$ cat config.mk
export PLATFORM = ihp-sg13g2
export DESIGN_NAME = uart_boot_loader
export DESIGN_NICKNAME = d
export VERILOG_FILES = /design/src/rtl/uart_boot_loader.sv
export SDC_FILE = /design/constraint.sdc
export NUM_CORES = 1
export LEC_CHECK = 0
export BUFFER_PORTS_ARGS = -buffer_cell sg13g2_buf_2
export CORE_MARGIN = 20
export CORE_UTILIZATION = 55
export CTS_CLUSTER_DIAMETER = 150
export DETAILED_ROUTE_END_ITERATION = 10
export MAX_ROUTING_LAYER = Metal4
export PLACE_DENSITY = 0.74
export SLEW_MARGIN = 0
export SYNTH_ARGS = -nofsm -noshare
export SYNTH_HDL_FRONTEND = slang
export SYNTH_SLANG_ARGS = --single-unit
export TNS_END_PERCENT = 10
$ cat constraint.sdc
create_clock -name clk -period 5.7 [get_ports clk]
set_clock_uncertainty 0.05 [all_clocks]
set_input_delay 1.71 -clock clk [delete_from_list [all_inputs] [get_ports clk]]
set_output_delay 1.71 -clock clk [all_outputs]
set_load 0.01 [all_outputs]
$ cat src/rtl/uart_boot_loader.sv
// uart_boot_loader: pulls a length-prefixed, little-endian program image from
// the UART RX FIFO, writes it word by word into instruction memory, then
// releases the core via core_run. DONE and ERROR are terminal until reset.
module uart_boot_loader #(
  parameter logic [31:0] ADDR_BASE = 32'h0000_0000,
  parameter int unsigned MAX_WORDS = 4096
) (
  input  logic        clk,
  input  logic        rst,
  input  logic        uart_empty,
  input  logic [7:0]  uart_in,
  output logic        uart_rdreq,
  output logic        imem_we,
  output logic [31:0] imem_addr,
  output logic [31:0] imem_wdata,
  output logic        core_run,
  output logic [1:0]  status,
  output logic [31:0] words_loaded
);

  typedef enum logic [2:0] {S_LEN, S_DATA, S_WRITE, S_DONE, S_ERR} state_t;

  state_t      state_q, state_d;
  logic        pending_q, pending_d;
  logic [1:0]  bcnt_q, bcnt_d;
  logic [31:0] shreg_q, shreg_d;
  logic [31:0] n_q, n_d;
  logic [31:0] idx_q, idx_d;
  logic [31:0] addr_q, addr_d;
  logic [31:0] wdata_q, wdata_d;
  logic [31:0] wl_q, wl_d;
  logic        fetching;
  logic [31:0] word;
  logic [31:0] idx_nxt;

  assign fetching = (state_q == S_LEN) || (state_q == S_DATA);
  // Read request must react to uart_empty in the same cycle, otherwise it could
  // fire on an empty FIFO; it is therefore a decode, gated off during reset.
  assign uart_rdreq = !rst && fetching && !pending_q && !uart_empty;
  assign word       = {uart_in, shreg_q[31:8]};
  assign idx_nxt    = idx_q + 32'd1;

  // Next-state logic: byte handshake, word assembly and load sequencing.
  always_comb begin
    state_d   = state_q;
    pending_d = uart_rdreq;
    bcnt_d    = bcnt_q;
    shreg_d   = shreg_q;
    n_d       = n_q;
    idx_d     = idx_q;
    addr_d    = addr_q;
    wdata_d   = wdata_q;
    wl_d      = wl_q;
    if (fetching && pending_q) begin
      shreg_d = word;
      bcnt_d  = bcnt_q + 2'd1;
      if (bcnt_q == 2'd3) begin
        if (state_q == S_LEN) begin
          n_d = word;
          if (word == 32'd0)                state_d = S_DONE;
          else if (word > 32'(MAX_WORDS))   state_d = S_ERR;
          else                              state_d = S_DATA;
        end else begin
          state_d = S_WRITE;
          wdata_d = word;
          addr_d  = ADDR_BASE + (idx_q << 2);
        end
      end
    end
    if (state_q == S_WRITE) begin
      idx_d   = idx_nxt;
      wl_d    = wl_q + 32'd1;
      state_d = (idx_nxt == n_q) ? S_DONE : S_DATA;
    end
  end

  // State registers; memory contents are never touched by reset.
  always_ff @(posedge clk or posedge rst) begin
    if (rst) begin
      state_q   <= S_LEN;
      pending_q <= 1'b0;
      bcnt_q    <= 2'd0;
      shreg_q   <= 32'd0;
      n_q       <= 32'd0;
      idx_q     <= 32'd0;
      addr_q    <= ADDR_BASE;
      wdata_q   <= 32'd0;
      wl_q      <= 32'd0;
    end else begin
      state_q   <= state_d;
      pending_q <= pending_d;
      bcnt_q    <= bcnt_d;
      shreg_q   <= shreg_d;
      n_q       <= n_d;
      idx_q     <= idx_d;
      addr_q    <= addr_d;
      wdata_q   <= wdata_d;
      wl_q      <= wl_d;
    end
  end

  // Moore outputs decoded from the registered state.
  always_comb begin
    status = 2'd0;
    case (state_q)
      S_LEN:           status = 2'd0;
      S_DATA, S_WRITE: status = 2'd1;
      S_DONE:          status = 2'd2;
      S_ERR:           status = 2'd3;
      default:         status = 2'd0;
    endcase
  end

  assign imem_we      = (state_q == S_WRITE);
  assign core_run     = (state_q == S_DONE);
  assign imem_addr    = addr_q;
  assign imem_wdata   = wdata_q;
  assign words_loaded = wl_q;

endmodule

==> results.md, run 1 <==
* Status: finished, violations left
* Failing checks: fanout limit
* I/O Pins at 112
* Layout Cells excl Fill at 901
* WHS Endpoint: bcnt_q[1]
* WL Metal2 at 13400 um
* Worst setup SP type: input port
* IO buf count at 109
* Worst r2r src: idx_q[3]
* Synth area leader: dfrbpq_1
* GR Overflow Total at 0
* GRT Metal3 Usage at 13.97%
* Mapped Area at 0.01599 mm^2
* Clock sinks at 188
* First-pass GRT wire length at 43090 um
* Clock slew at reported path FFs at 30 ps
* Final Slew Violations at 0
* Fmax at 258.5 MHz
* CTS Root Cell: buf_8
* Xor/xnor share of the synthesized area at 9.076%
* Tmin final at 3868 ps
* Dpl cells at 848
* Metal2 Use GR at 19.37%
* Ant diodes at 0
* Final Util at 65.06%
* Routing usage on Metal4 at 0.05967%
* Max-fanout violation count at 1
* Die Ht at 210.5 um
* Core Area at 0.02826 mm^2
* Total power at 4.221 mW
* R2R setup slack at 3330 ps
* Gr usage total at 11.39%
* Top cells by area, synth: dfrbpq_1 (58%), mux2_1 (14%), xnor2_1 (6.4%), xor2_1 (2.6%), nand2_1 (2.0%)
* Vias in the first global route at 6222
* Reg-to-reg critical path endpoint: state_q[1]
* Global route hottest layer: Metal2
* Maxcap violations at 0
* PD cells at 229.6 mW/mm^2
* RSZ-0062 raised after global routing: false
* Avg Cell Area, Syn at 21.85 um^2
* Largest net degree at the start of global routing at 17
* Hold Crit Start: bcnt_q[1]
* Drt initial violations at 302
* DR WL Metal4 at 796 um
* Area growth from synthesis to layout at 14.95%
* Final Worst Setup Slack at 1832 ps
* Nets at 910
* Area after DPL at 0.01686 mm^2
* Type of the worst min-delay path: reg -> reg
* Via density at 6.476
* Share of cells above drive strength 1 at 18.20%
* Die area at 0.04432 mm^2
* Worst Tran Pin Value at 417.6 ps
* Post-synthesis sequential area ratio at 57.58%
* Die W at 210.5 um
* Pre-CTS setup slack at 1858 ps
* Crit end category: output port
* Crit Path Category: in -> out
* Post-Layout Inst Area at 0.01839 mm^2
* Required time of the critical path at 3940 ps
* DPL Wire Length at 20760 um
* Synth Flop Type: dfrbpq_1
* # Taps at 0
* Number of gates given a new drive strength after cts at 0
* Worst Path Arrival at 2110 ps
* WHS Path Cells at 1
* Simple-Gate Fraction of Synth Area at 12.98%
* Fill count at 1267
* Routability Congestion at 0.7038
* CTS H-Tree Depth at 5
* Flops & latches, synth at 188
* Std-Cell Rows at 44
* Via count at 5835
* Cts hold-fix bufs at 0
* Final hold slack at 231.2 ps
* Setup TNS at 0 ps
* WL final at 27150 um
* Pre-Repair DR Iteration Count at 4
* Largest family of logic cells by synthesized area: multiplexers
* Storage element area at 0.009210 mm^2
* Final hold vios at 0
* Post-synthesis compound-gate area fraction at 2.324%
* Post-CTS setup-driven buffer insertion count at 0
* Clk buf depth at 3
* Initial antenna violation count at 0
* Drc violations at 0
* Tcrit/Tclk final at 67.86%
* Yosys top cell area share at 57.58%
* Relative slew slack at 83.34%
* Top cells by count, synth: dfrbpq_1 (188), mux2_1 (122), xnor2_1 (71), nand2_1 (44), buf_1 (31)
* Initial Utilization at 56.59%
* Clock Latency Late Sink at 370 ps
* Wire per inst at 30.13 um
* LEAKAGE at 756.6 nW
* Max VDD drop at 2.083 mV
* Synth cell types at 34
* Metal3 wire len at 12950 um
* Number of setup violations in the final report at 0
* Top-count cell post-synth: dfrbpq_1
* Synth Instances at 732
* Post-synthesis mux area share at 13.96%
* Crit-path max FO at 2
* TritonCTS clock tree: done
* Multi-input logic area at 0.006133 mm^2
* Final ANT Viol Nets at 0
* TritonCTS Buffers at 49
* YS warnings at 1
* R2R depth at 10
## registers in the layout, indices dropped and copies added, names as in the netlist
| register | flops |
|---|---|
| imem_wdata | 32 |
| imem_addr | 30 |
| state_q | 3 |
| bcnt_q | 2 |
| pending_q | 1 |
| words_loaded | 32 |
| shreg_q | 24 |
| n_q | 32 |
| idx_q | 32 |
## report_power, final
part	internal (mW)	switching, mW	total [mW]
Clock	0.834	0.388	1.22
Combinational	0.344	0.251	0.595
Sequential	2.21	0.195	2.40
## placed cells by master, fill, tap and decap left out, types with 3 or more instances in the layout
master	count
nor3_1	14
mux2_1	122
and3_1	6
and2_1	15
a21oi_1	11
xor2_1	29
or2_1	4
a22oi_1	5
inv_1	21
buf_16	16
a21o_1	4
buf_2	109
dfrbpq_1	188
nand2_1	44
o21ai_1	12
nand3_1	26
nor2b_1	8
nor2_1	23
nor4_1	14
xnor2_1	71
nand2b_1	16
nand4_1	17
buf_8	33
nor4_2	3
and4_1	15
a221oi_1	4
or4_1	6
buf_1	58
## critical path, cell delays in order
cell    delay, ps
buf_2          60
nor4_1        190
buf_2         140
## final cells by class
type,count,area share (%)
Multi-Input combinational cell,474,33.36
Tie cell,2,0.07895
Clock buffer,49,8.181
Timing Repair Buffer,167,7.668
Sequential cell,188,50.09
Inverter,17,0.5033
Clock inverter,4,0.1184
## worst max path at each step
stage	start	depth (start not counted)	slack, ps	to
4_1_cts	rst	3	1860	uart_rdreq
3_3_place_gp	rst	3	1870	uart_rdreq
3_5_place_dp	rst	3	1860	uart_rdreq
6_report	rst	3	1830	uart_rdreq
5_1_grt	rst	3	1800	uart_rdreq
2_1_floorplan	rst	1	540	bcnt_q[0]
## per-layer routing
metal / share of wire, % / up-vias
Metal5: 0 / -
Metal4: 2.9 / 0
Metal3: 48 / 160
Metal2: 49 / 2655
Metal1: - / 3020
## logic make-up (layout without fill, tap and decap cells)
kind of cell              Yosys count  after routing
DFF                               188            188
and+or+nand+nor                   215            215
buffers and inverters              69            237
xor gates and xnor gates          100            100
AOI/OAI and AO/OA                  36             36
other                               1              2
muxes                             123            123
No activity file was read; power rests on OpenSTA's default activity.
==> run 2: changes to the inputs <==
--- a/config.mk
+++ b/config.mk
@@ -5,13 +5,14 @@
 export SDC_FILE = /design/constraint.sdc
 export NUM_CORES = 1
 export LEC_CHECK = 0
+export ABC_AREA = 1
 export BUFFER_PORTS_ARGS = -buffer_cell sg13g2_buf_2
 export CORE_MARGIN = 20
 export CORE_UTILIZATION = 55
 export CTS_CLUSTER_DIAMETER = 150
 export DETAILED_ROUTE_END_ITERATION = 10
 export MAX_ROUTING_LAYER = Metal4
-export PLACE_DENSITY = 0.74
+export PLACE_DENSITY = 0.75
 export SLEW_MARGIN = 0
 export SYNTH_ARGS = -nofsm -noshare
 export SYNTH_HDL_FRONTEND = slang
==> constraint.sdc (replaced) <==
create_clock -name clk -period 3.77 [get_ports clk]
set_clock_uncertainty 0.05 [all_clocks]
set_input_delay 1.131 -clock clk [delete_from_list [all_inputs] [get_ports clk]]
set_output_delay 1.131 -clock clk [all_outputs]
set_load 0.01 [all_outputs]
==> results.md, run 2 <==
* Synth area leader: dfrbpq_1
* Synth Instances at 940 (+28%)
* Pre-Repair DR Iteration Count at 4 (unchanged)
* Type of the worst min-delay path: reg -> reg
* Most frequent cells in the layout: nand2_1 (207), dfrbpq_1 (188), o21ai_1 (114), buf_2 (109), inv_1 (108)
* Routability Congestion at 0.6461 (-8.2%)
* Initial Utilization at 57.16% (+0.57 points)
* Via count at 6517 (+12%)
* Die Ht at 208.5 um (-0.98%)
* Flops & latches, synth at 188 (unchanged)
* R2R setup slack at 500 ps (-2830 ps)
* # Taps at 0 (unchanged)
* Mapped Area at 0.01561 mm^2 (-2.4%)
* Drt initial violations at 204 (-32%)
* Top cells by area, synth: dfrbpq_1 (59%), nand2_1 (9.6%), o21ai_1 (6.6%), xnor2_1 (4.9%), inv_1 (3.7%)
* Die area at 0.04346 mm^2 (-2.0%)
* Area growth from synthesis to layout at 17.33%
* Number of gates given a new drive strength after cts at 0 (unchanged)
* Avg Cell Area, Syn at 16.61 um^2 (-24%)
* Drc violations at 0 (unchanged)
* First-pass GRT wire length at 42310 um (-1.8%)
* Layout Cells excl Fill at 1140 (+27%)
* Clk buf depth at 3 (unchanged)
* Crit Path Category: reg -> reg
* Maxcap violations at 0 (unchanged)
* Std-Cell Rows at 43 (-2.3%)
* Worst Tran Pin Value at 356.1 ps (-61.53 ps)
* Die W at 208.5 um (-0.98%)
* CTS H-Tree Depth at 5 (unchanged)
* Vias in the first global route at 6715 (+7.9%)
* TritonCTS clock tree: done
* Number of setup violations in the final report at 0 (unchanged)
* Required time of the critical path at 3970 ps (+30 ps)
* Worst Path Arrival at 3470 ps (+1360 ps)
* DPL Wire Length at 20710 um (-0.25%)
* Synth Flop Type: dfrbpq_1
* Share of cells above drive strength 1 at 15.18% (-3.0 points)
* Reg-to-reg critical path endpoint: state_q[1]
* GR Overflow Total at 0 (unchanged)
* Failing checks: fanout limit
* Final hold vios at 0 (unchanged)
* YS warnings at 1 (unchanged)
* Max-fanout violation count at 1 (unchanged)
* Largest net degree at the start of global routing at 17 (unchanged)
* Critical Path Slowest Stage Cell: nand4_1
* Via density at 5.717 (-12%)
* PD cells at 249.3 mW/mm^2 (+8.6%)
* Yosys top cell area share at 59.00% (+1.4 points)
* Hold Crit Start: pending_q
* Clock slew at reported path FFs at 30 ps (about the same)
* CP max stage delay at 370 ps (+180 ps)
* R2R depth at 15 (+5)
* Relative slew slack at 85.80% (+2.5 points)
* Ant diodes at 0 (unchanged)
* Final Slew Violations at 0 (unchanged)
* Final ANT Viol Nets at 0 (unchanged)
* Max VDD drop at 3.287 mV (+58%)
* Dpl cells at 1087 (+28%)
* Final Worst Setup Slack at 501.0 ps (-1331 ps)
* IO buf count at 109 (unchanged)
* Status: finished, violations left
* Cts hold-fix bufs at 0 (unchanged)
* Post-synthesis sequential area ratio at 59.00% (+1.4 points)
* Worst setup SP type: register
* WHS Path Cells at 1 (unchanged)
* Pre-CTS setup slack at 533.6 ps (-1324 ps)
* Nets at 1149 (+26%)
* Tmin final at 3269 ps
* CP cell instances: nand2_2 > nor3_2 > nand4_1 > nor3_2 > nand4_1 > nor3_2 > nand4_1 > nor3_2 > nand4_1 > nor2_2 > nand3_1 > xnor2_1 > xnor2_1 > nand3_1 > a21oi_2
* WHS Endpoint: pending_q
* Initial antenna violation count at 0 (unchanged)
* Setup TNS at 0 ps (unchanged)
* Crit end category: register
* Clock sinks at 188 (unchanged)
* Top-count cell post-synth: nand2_1
* Clock Latency Late Sink at 380 ps (about the same)
* Fmax at 305.9 MHz
* WL final at 26820 um (-1.2%)
* Wire per inst at 23.53 um (-22%)
* Worst r2r src: idx_q[0]
* Tcrit/Tclk final at 86.71%
* RSZ-0062 raised after global routing: false
* Top cells by count, synth: nand2_1 (207), dfrbpq_1 (188), o21ai_1 (114), inv_1 (105), nor2_1 (76)
* TritonCTS Buffers at 49 (unchanged)
* Core Area at 0.02731 mm^2 (-3.4%)
* CTS Root Cell: buf_8
* LEAKAGE at 690.3 nW (-8.8%)
* Synth cell types at 28 (-18%)
* I/O Pins at 112 (unchanged)
* Gr usage total at 11.68% (+0.29 points)
* Crit-path max FO at 7 (+5)
* Most common cell after layout, fill and taps aside: nand2_1
* Post-CTS setup-driven buffer insertion count at 0 (unchanged)
[run 2: changes by cell type in the layout (fill, tap and decap cells not counted), moves of 13 or more]
| cell | previous run | this run |
|---|---|---|
| nand2_1 | 44 | 207 |
| mux2_1 | 122 | 4 |
| o21ai_1 | 12 | 114 |
| inv_1 | 21 | 108 |
| nor2_1 | 23 | 76 |
| a21oi_1 | 11 | 42 |
| xor2_1 | 29 | 5 |
| buf_1 | 58 | 81 |
| xnor2_1 | 71 | 53 |
| and4_1 | 15 | 0 |
| and2_1 | 15 | 1 |
| nand3_1 | 26 | 40 |
| nand2b_1 | 16 | 3 |
[run 2: metrics by stage]
step	area, um^2	util (%)	hold slack, ps	total power [mW]
after floorplan	15620	-	206.0	2.705
after global placement	16790	61.48	218.7	2.721
after detailed placement	16790	61.48	224.2	2.722
after CTS	18310	67.07	234.8	4.584
after global routing	18310	67.07	244.6	4.671
final	18310	67.07	230.9	4.565
[run 2: power by group]
group	internal (mW)	switching, mW	total, mW
clock	1.26	0.605	1.87
sequential	2.66	0	2.66
combinational	0.00777	0.0313	0.0391
[run 2: final cells by class]
class | count | area, um^2
clock buffers | 49 | 1504
clock inverters | 4 | 21.77
fillers | 1258 | 8992
inverters | 105 | 577.0
multi-input cells | 602 | 5411
flip-flops and latches | 188 | 9210
tie cells | 2 | 14.52
repair buffers | 190 | 1577
[run 2: cell families after synthesis]
kind of cell              count (synthesis)  share of synthesized area (%)
and+or+nand+nor                         382                          19.56
DFF                                     188                          59.00
AOI/OAI and AO/OA                       158                          9.241
buffers and inverters                   149                          6.289
xor gates and xnor gates                 58                          5.393
muxes                                     4                         0.4650
other                                     1                        0.04650
[run 2: worst max-delay path by stage]
stage	from	endpoint	slack (ps)	depth (start not counted)
floorplan	rst	uart_rdreq	440	3
global placement	idx_q[0]	state_q[1]	760	15
detailed placement	idx_q[0]	state_q[1]	530	15
CTS	idx_q[0]	state_q[1]	510	15
global route	idx_q[0]	state_q[1]	170	15
finish	idx_q[0]	state_q[1]	500	15
[run 2: worst max-delay path, delay by kind of cell, from the launching register on]
| family | cells | cell delay, ps |
|---|---|---|
| AND/OR/NAND/NOR | 12 | 2470 |
| AO/OA/AOI/OAI | 1 | 70 |
| XOR/XNOR | 2 | 270 |
| flip-flops | 1 | 290 |
[run 2: routing by layer]
layer	part of all wire, %	wire length (um)	track usage [%]
Metal5	0	0	-
Metal4	2.0	548	0
Metal3	49	13150	14.68
Metal2	49	13120	19.50
==> run 3: changes to the inputs <==
--- a/config.mk
+++ b/config.mk
@@ -11,8 +11,7 @@
 export CORE_UTILIZATION = 55
 export CTS_CLUSTER_DIAMETER = 150
 export DETAILED_ROUTE_END_ITERATION = 10
-export MAX_ROUTING_LAYER = Metal4
-export PLACE_DENSITY = 0.75
+export PLACE_DENSITY_LB_ADDON = 0.1
 export SLEW_MARGIN = 0
 export SYNTH_ARGS = -nofsm -noshare
 export SYNTH_HDL_FRONTEND = slang
==> results.md, run 3 (synthesis results as in run 2) <==
* Status: finished, violations left
* Failing checks: fanout limit
* CP Buf/Inv Count at 0 (unchanged)
* Via density at 5.754 (+0.66%)
* I/O Pins at 112 (unchanged)
* Clk buf depth at 3 (unchanged)
* Fmax at 305.5 MHz (-0.15%)
* Clock sinks at 188 (unchanged)
* RSZ-0062 raised after global routing: false
* LEAKAGE at 674.9 nW (-2.2%)
* DPL Wire Length at 21130 um (+2.0%)
* First-pass GRT wire length at 42770 um (+1.1%)
* Tmin final at 3274 ps (+4.774 ps)
* Wire per inst at 23.86 um (+1.4%)
* # Taps at 0 (unchanged)
* Final hold vios at 0 (unchanged)
* Post-CTS setup-driven buffer insertion count at 0 (unchanged)
* WL final at 27200 um (+1.4%)
* Total power at 4.565 mW (about the same)
* Clock slew at reported path FFs at 30 ps (about the same)
* Routability Congestion at 0.5215 (-19%)
* CTS H-Tree Depth at 5 (unchanged)
* PD cells at 249.3 mW/mm^2 (about the same)
* WL Metal2 at 13460 um (+2.6%)
* Drc violations at 0 (unchanged)
* Hold Crit Start: bcnt_q[0]
* Relative slew slack at 86.10% (+0.30 points)
* Ant diodes at 0 (unchanged)
* Nets at 1149 (unchanged)
* Number of gates given a new drive strength after cts at 0 (unchanged)
* GR Overflow Total at 0 (unchanged)
* Tcrit/Tclk final at 86.84% (+0.13 points)
* Max-fanout violation count at 1 (unchanged)
* Area growth from synthesis to layout at 17.33% (unchanged)
* Most common cell after layout, fill and taps aside: nand2_1
* Worst r2r src: idx_q[0]
* Drt initial violations at 187 (-8.3%)
* CP max stage delay at 370 ps (about the same)
* TritonCTS clock tree: done
* Core Area at 0.02731 mm^2 (unchanged)
* WHS Path Cells at 1 (unchanged)
* Fill count at 1334 (+6.0%)
* Number of setup violations in the final report at 0 (unchanged)
* Share of cells above drive strength 1 at 15.18% (unchanged)
* Cts hold-fix bufs at 0 (unchanged)
* Die Ht at 208.5 um (unchanged)
* Reg-to-reg critical path endpoint: state_q[1]
* Largest net degree at the start of global routing at 17 (unchanged)
* Final Slew Violations at 0 (unchanged)
* Required time of the critical path at 3970 ps (about the same)
* Crit path max-delay family: simple AND/OR/NAND/NOR gates
* Crit-path max FO at 7 (unchanged)
* Die area at 0.04346 mm^2 (unchanged)
* Die W at 208.5 um (unchanged)
* Vias in the first global route at 6863 (+2.2%)
* Metal3 wire len at 13380 um (+1.7%)
* Initial Utilization at 57.16% (unchanged)
* Via count at 6560 (+0.66%)
* Max VDD drop at 3.774 mV (+15%)
* Setup TNS at 0 ps (unchanged)
* Final ANT Viol Nets at 0 (unchanged)
* Std-Cell Rows at 43 (unchanged)
* Crit Path Category: reg -> reg
* Crit end category: register
* Type of the worst min-delay path: reg -> reg
* Worst setup SP type: register
* Clock Latency Late Sink at 370 ps (about the same)
* Critical Path Slowest Stage Cell: nand4_1
* TritonCTS Buffers at 49 (unchanged)
* R2R depth at 15 (unchanged)
* CTS Root Cell: buf_8
* Worst Path Arrival at 3470 ps (about the same)
* Pre-Repair DR Iteration Count at 4 (unchanged)
* Gr usage total at 8.533% (-3.1 points)
* Layout Cells excl Fill at 1140 (unchanged)
* Initial antenna violation count at 0 (unchanged)
* WHS Endpoint: bcnt_q[0]
* DR WL Metal4 at 361 um (-34%)
* CP cell instances: nand2_2 > nor3_2 > nand4_1 > nor3_2 > nand4_1 > nor3_2 > nand4_1 > nor3_2 > nand4_1 > nor2_2 > nand3_1 > xnor2_1 > xnor2_1 > nand3_1 > a21oi_2
* IO buf count at 109 (unchanged)
* Maxcap violations at 0 (unchanged)
* R2R setup slack at 500 ps (about the same)
* Dpl cells at 1087 (unchanged)
* Most frequent cells in the layout: nand2_1 (207), dfrbpq_1 (188), o21ai_1 (114), buf_2 (109), inv_1 (108)
* Worst Tran Pin Value at 348.6 ps (-7.543 ps)
run 3: cell type report:
type / count / area (um^2) / share of cell area (%)
flip-flops and latches: 188 / 9210 / 50.29
multi-input cells: 602 / 5411 / 29.54
repair buffers: 190 / 1577 / 8.609
clock buffers: 49 / 1504 / 8.213
inverters: 105 / 577.0 / 3.150
clock inverters: 4 / 21.77 / 0.1189
tie cells: 2 / 14.52 / 0.07925
run 3: metal layers:
layer   track usage [%]  share of wire [%]  up-vias
Metal1                -                  -     3571
Metal2            19.41                 49     2918
Metal3            15.12                 49       71
Metal4                0                1.3        0
Metal5                0                  0        -
run 3: how the worst max path moves through the flow:
stage	cells after the start	from	slack, ps	to
6_report	15	idx_q[0]	500	state_q[1]
5_1_grt	15	idx_q[0]	120	state_q[1]
4_1_cts	15	idx_q[0]	510	state_q[1]
3_5_place_dp	15	idx_q[0]	580	state_q[1]
3_3_place_gp	15	idx_q[0]	730	state_q[1]
2_1_floorplan	3	rst	440	uart_rdreq
run 3: through the flow:
step	cell area [um^2]	utilization (%)	hold slack, ps	setup slack [ps]
floorplan	15620	-	206.0	440.7
global placement	16790	61.48	215.6	731.0
detailed placement	16790	61.48	217.8	577.5
CTS	18310	67.07	226.2	508.7
global route	18310	67.07	245.5	116.6
finish	18310	67.07	226.8	496.2
run 3: power by group:
group          internal (mW)  switching (mW)  total [mW]
registers               2.66               0        2.66
logic                0.00766          0.0323      0.0400
clock network           1.26           0.604        1.87
run 3: worst register-to-register path: cells and delay by family (launching register included):
kind            cells  stage delay, ps
flops               1             270
compound gates      1              80
xor+xnor            2             310
simple gates       12            2450
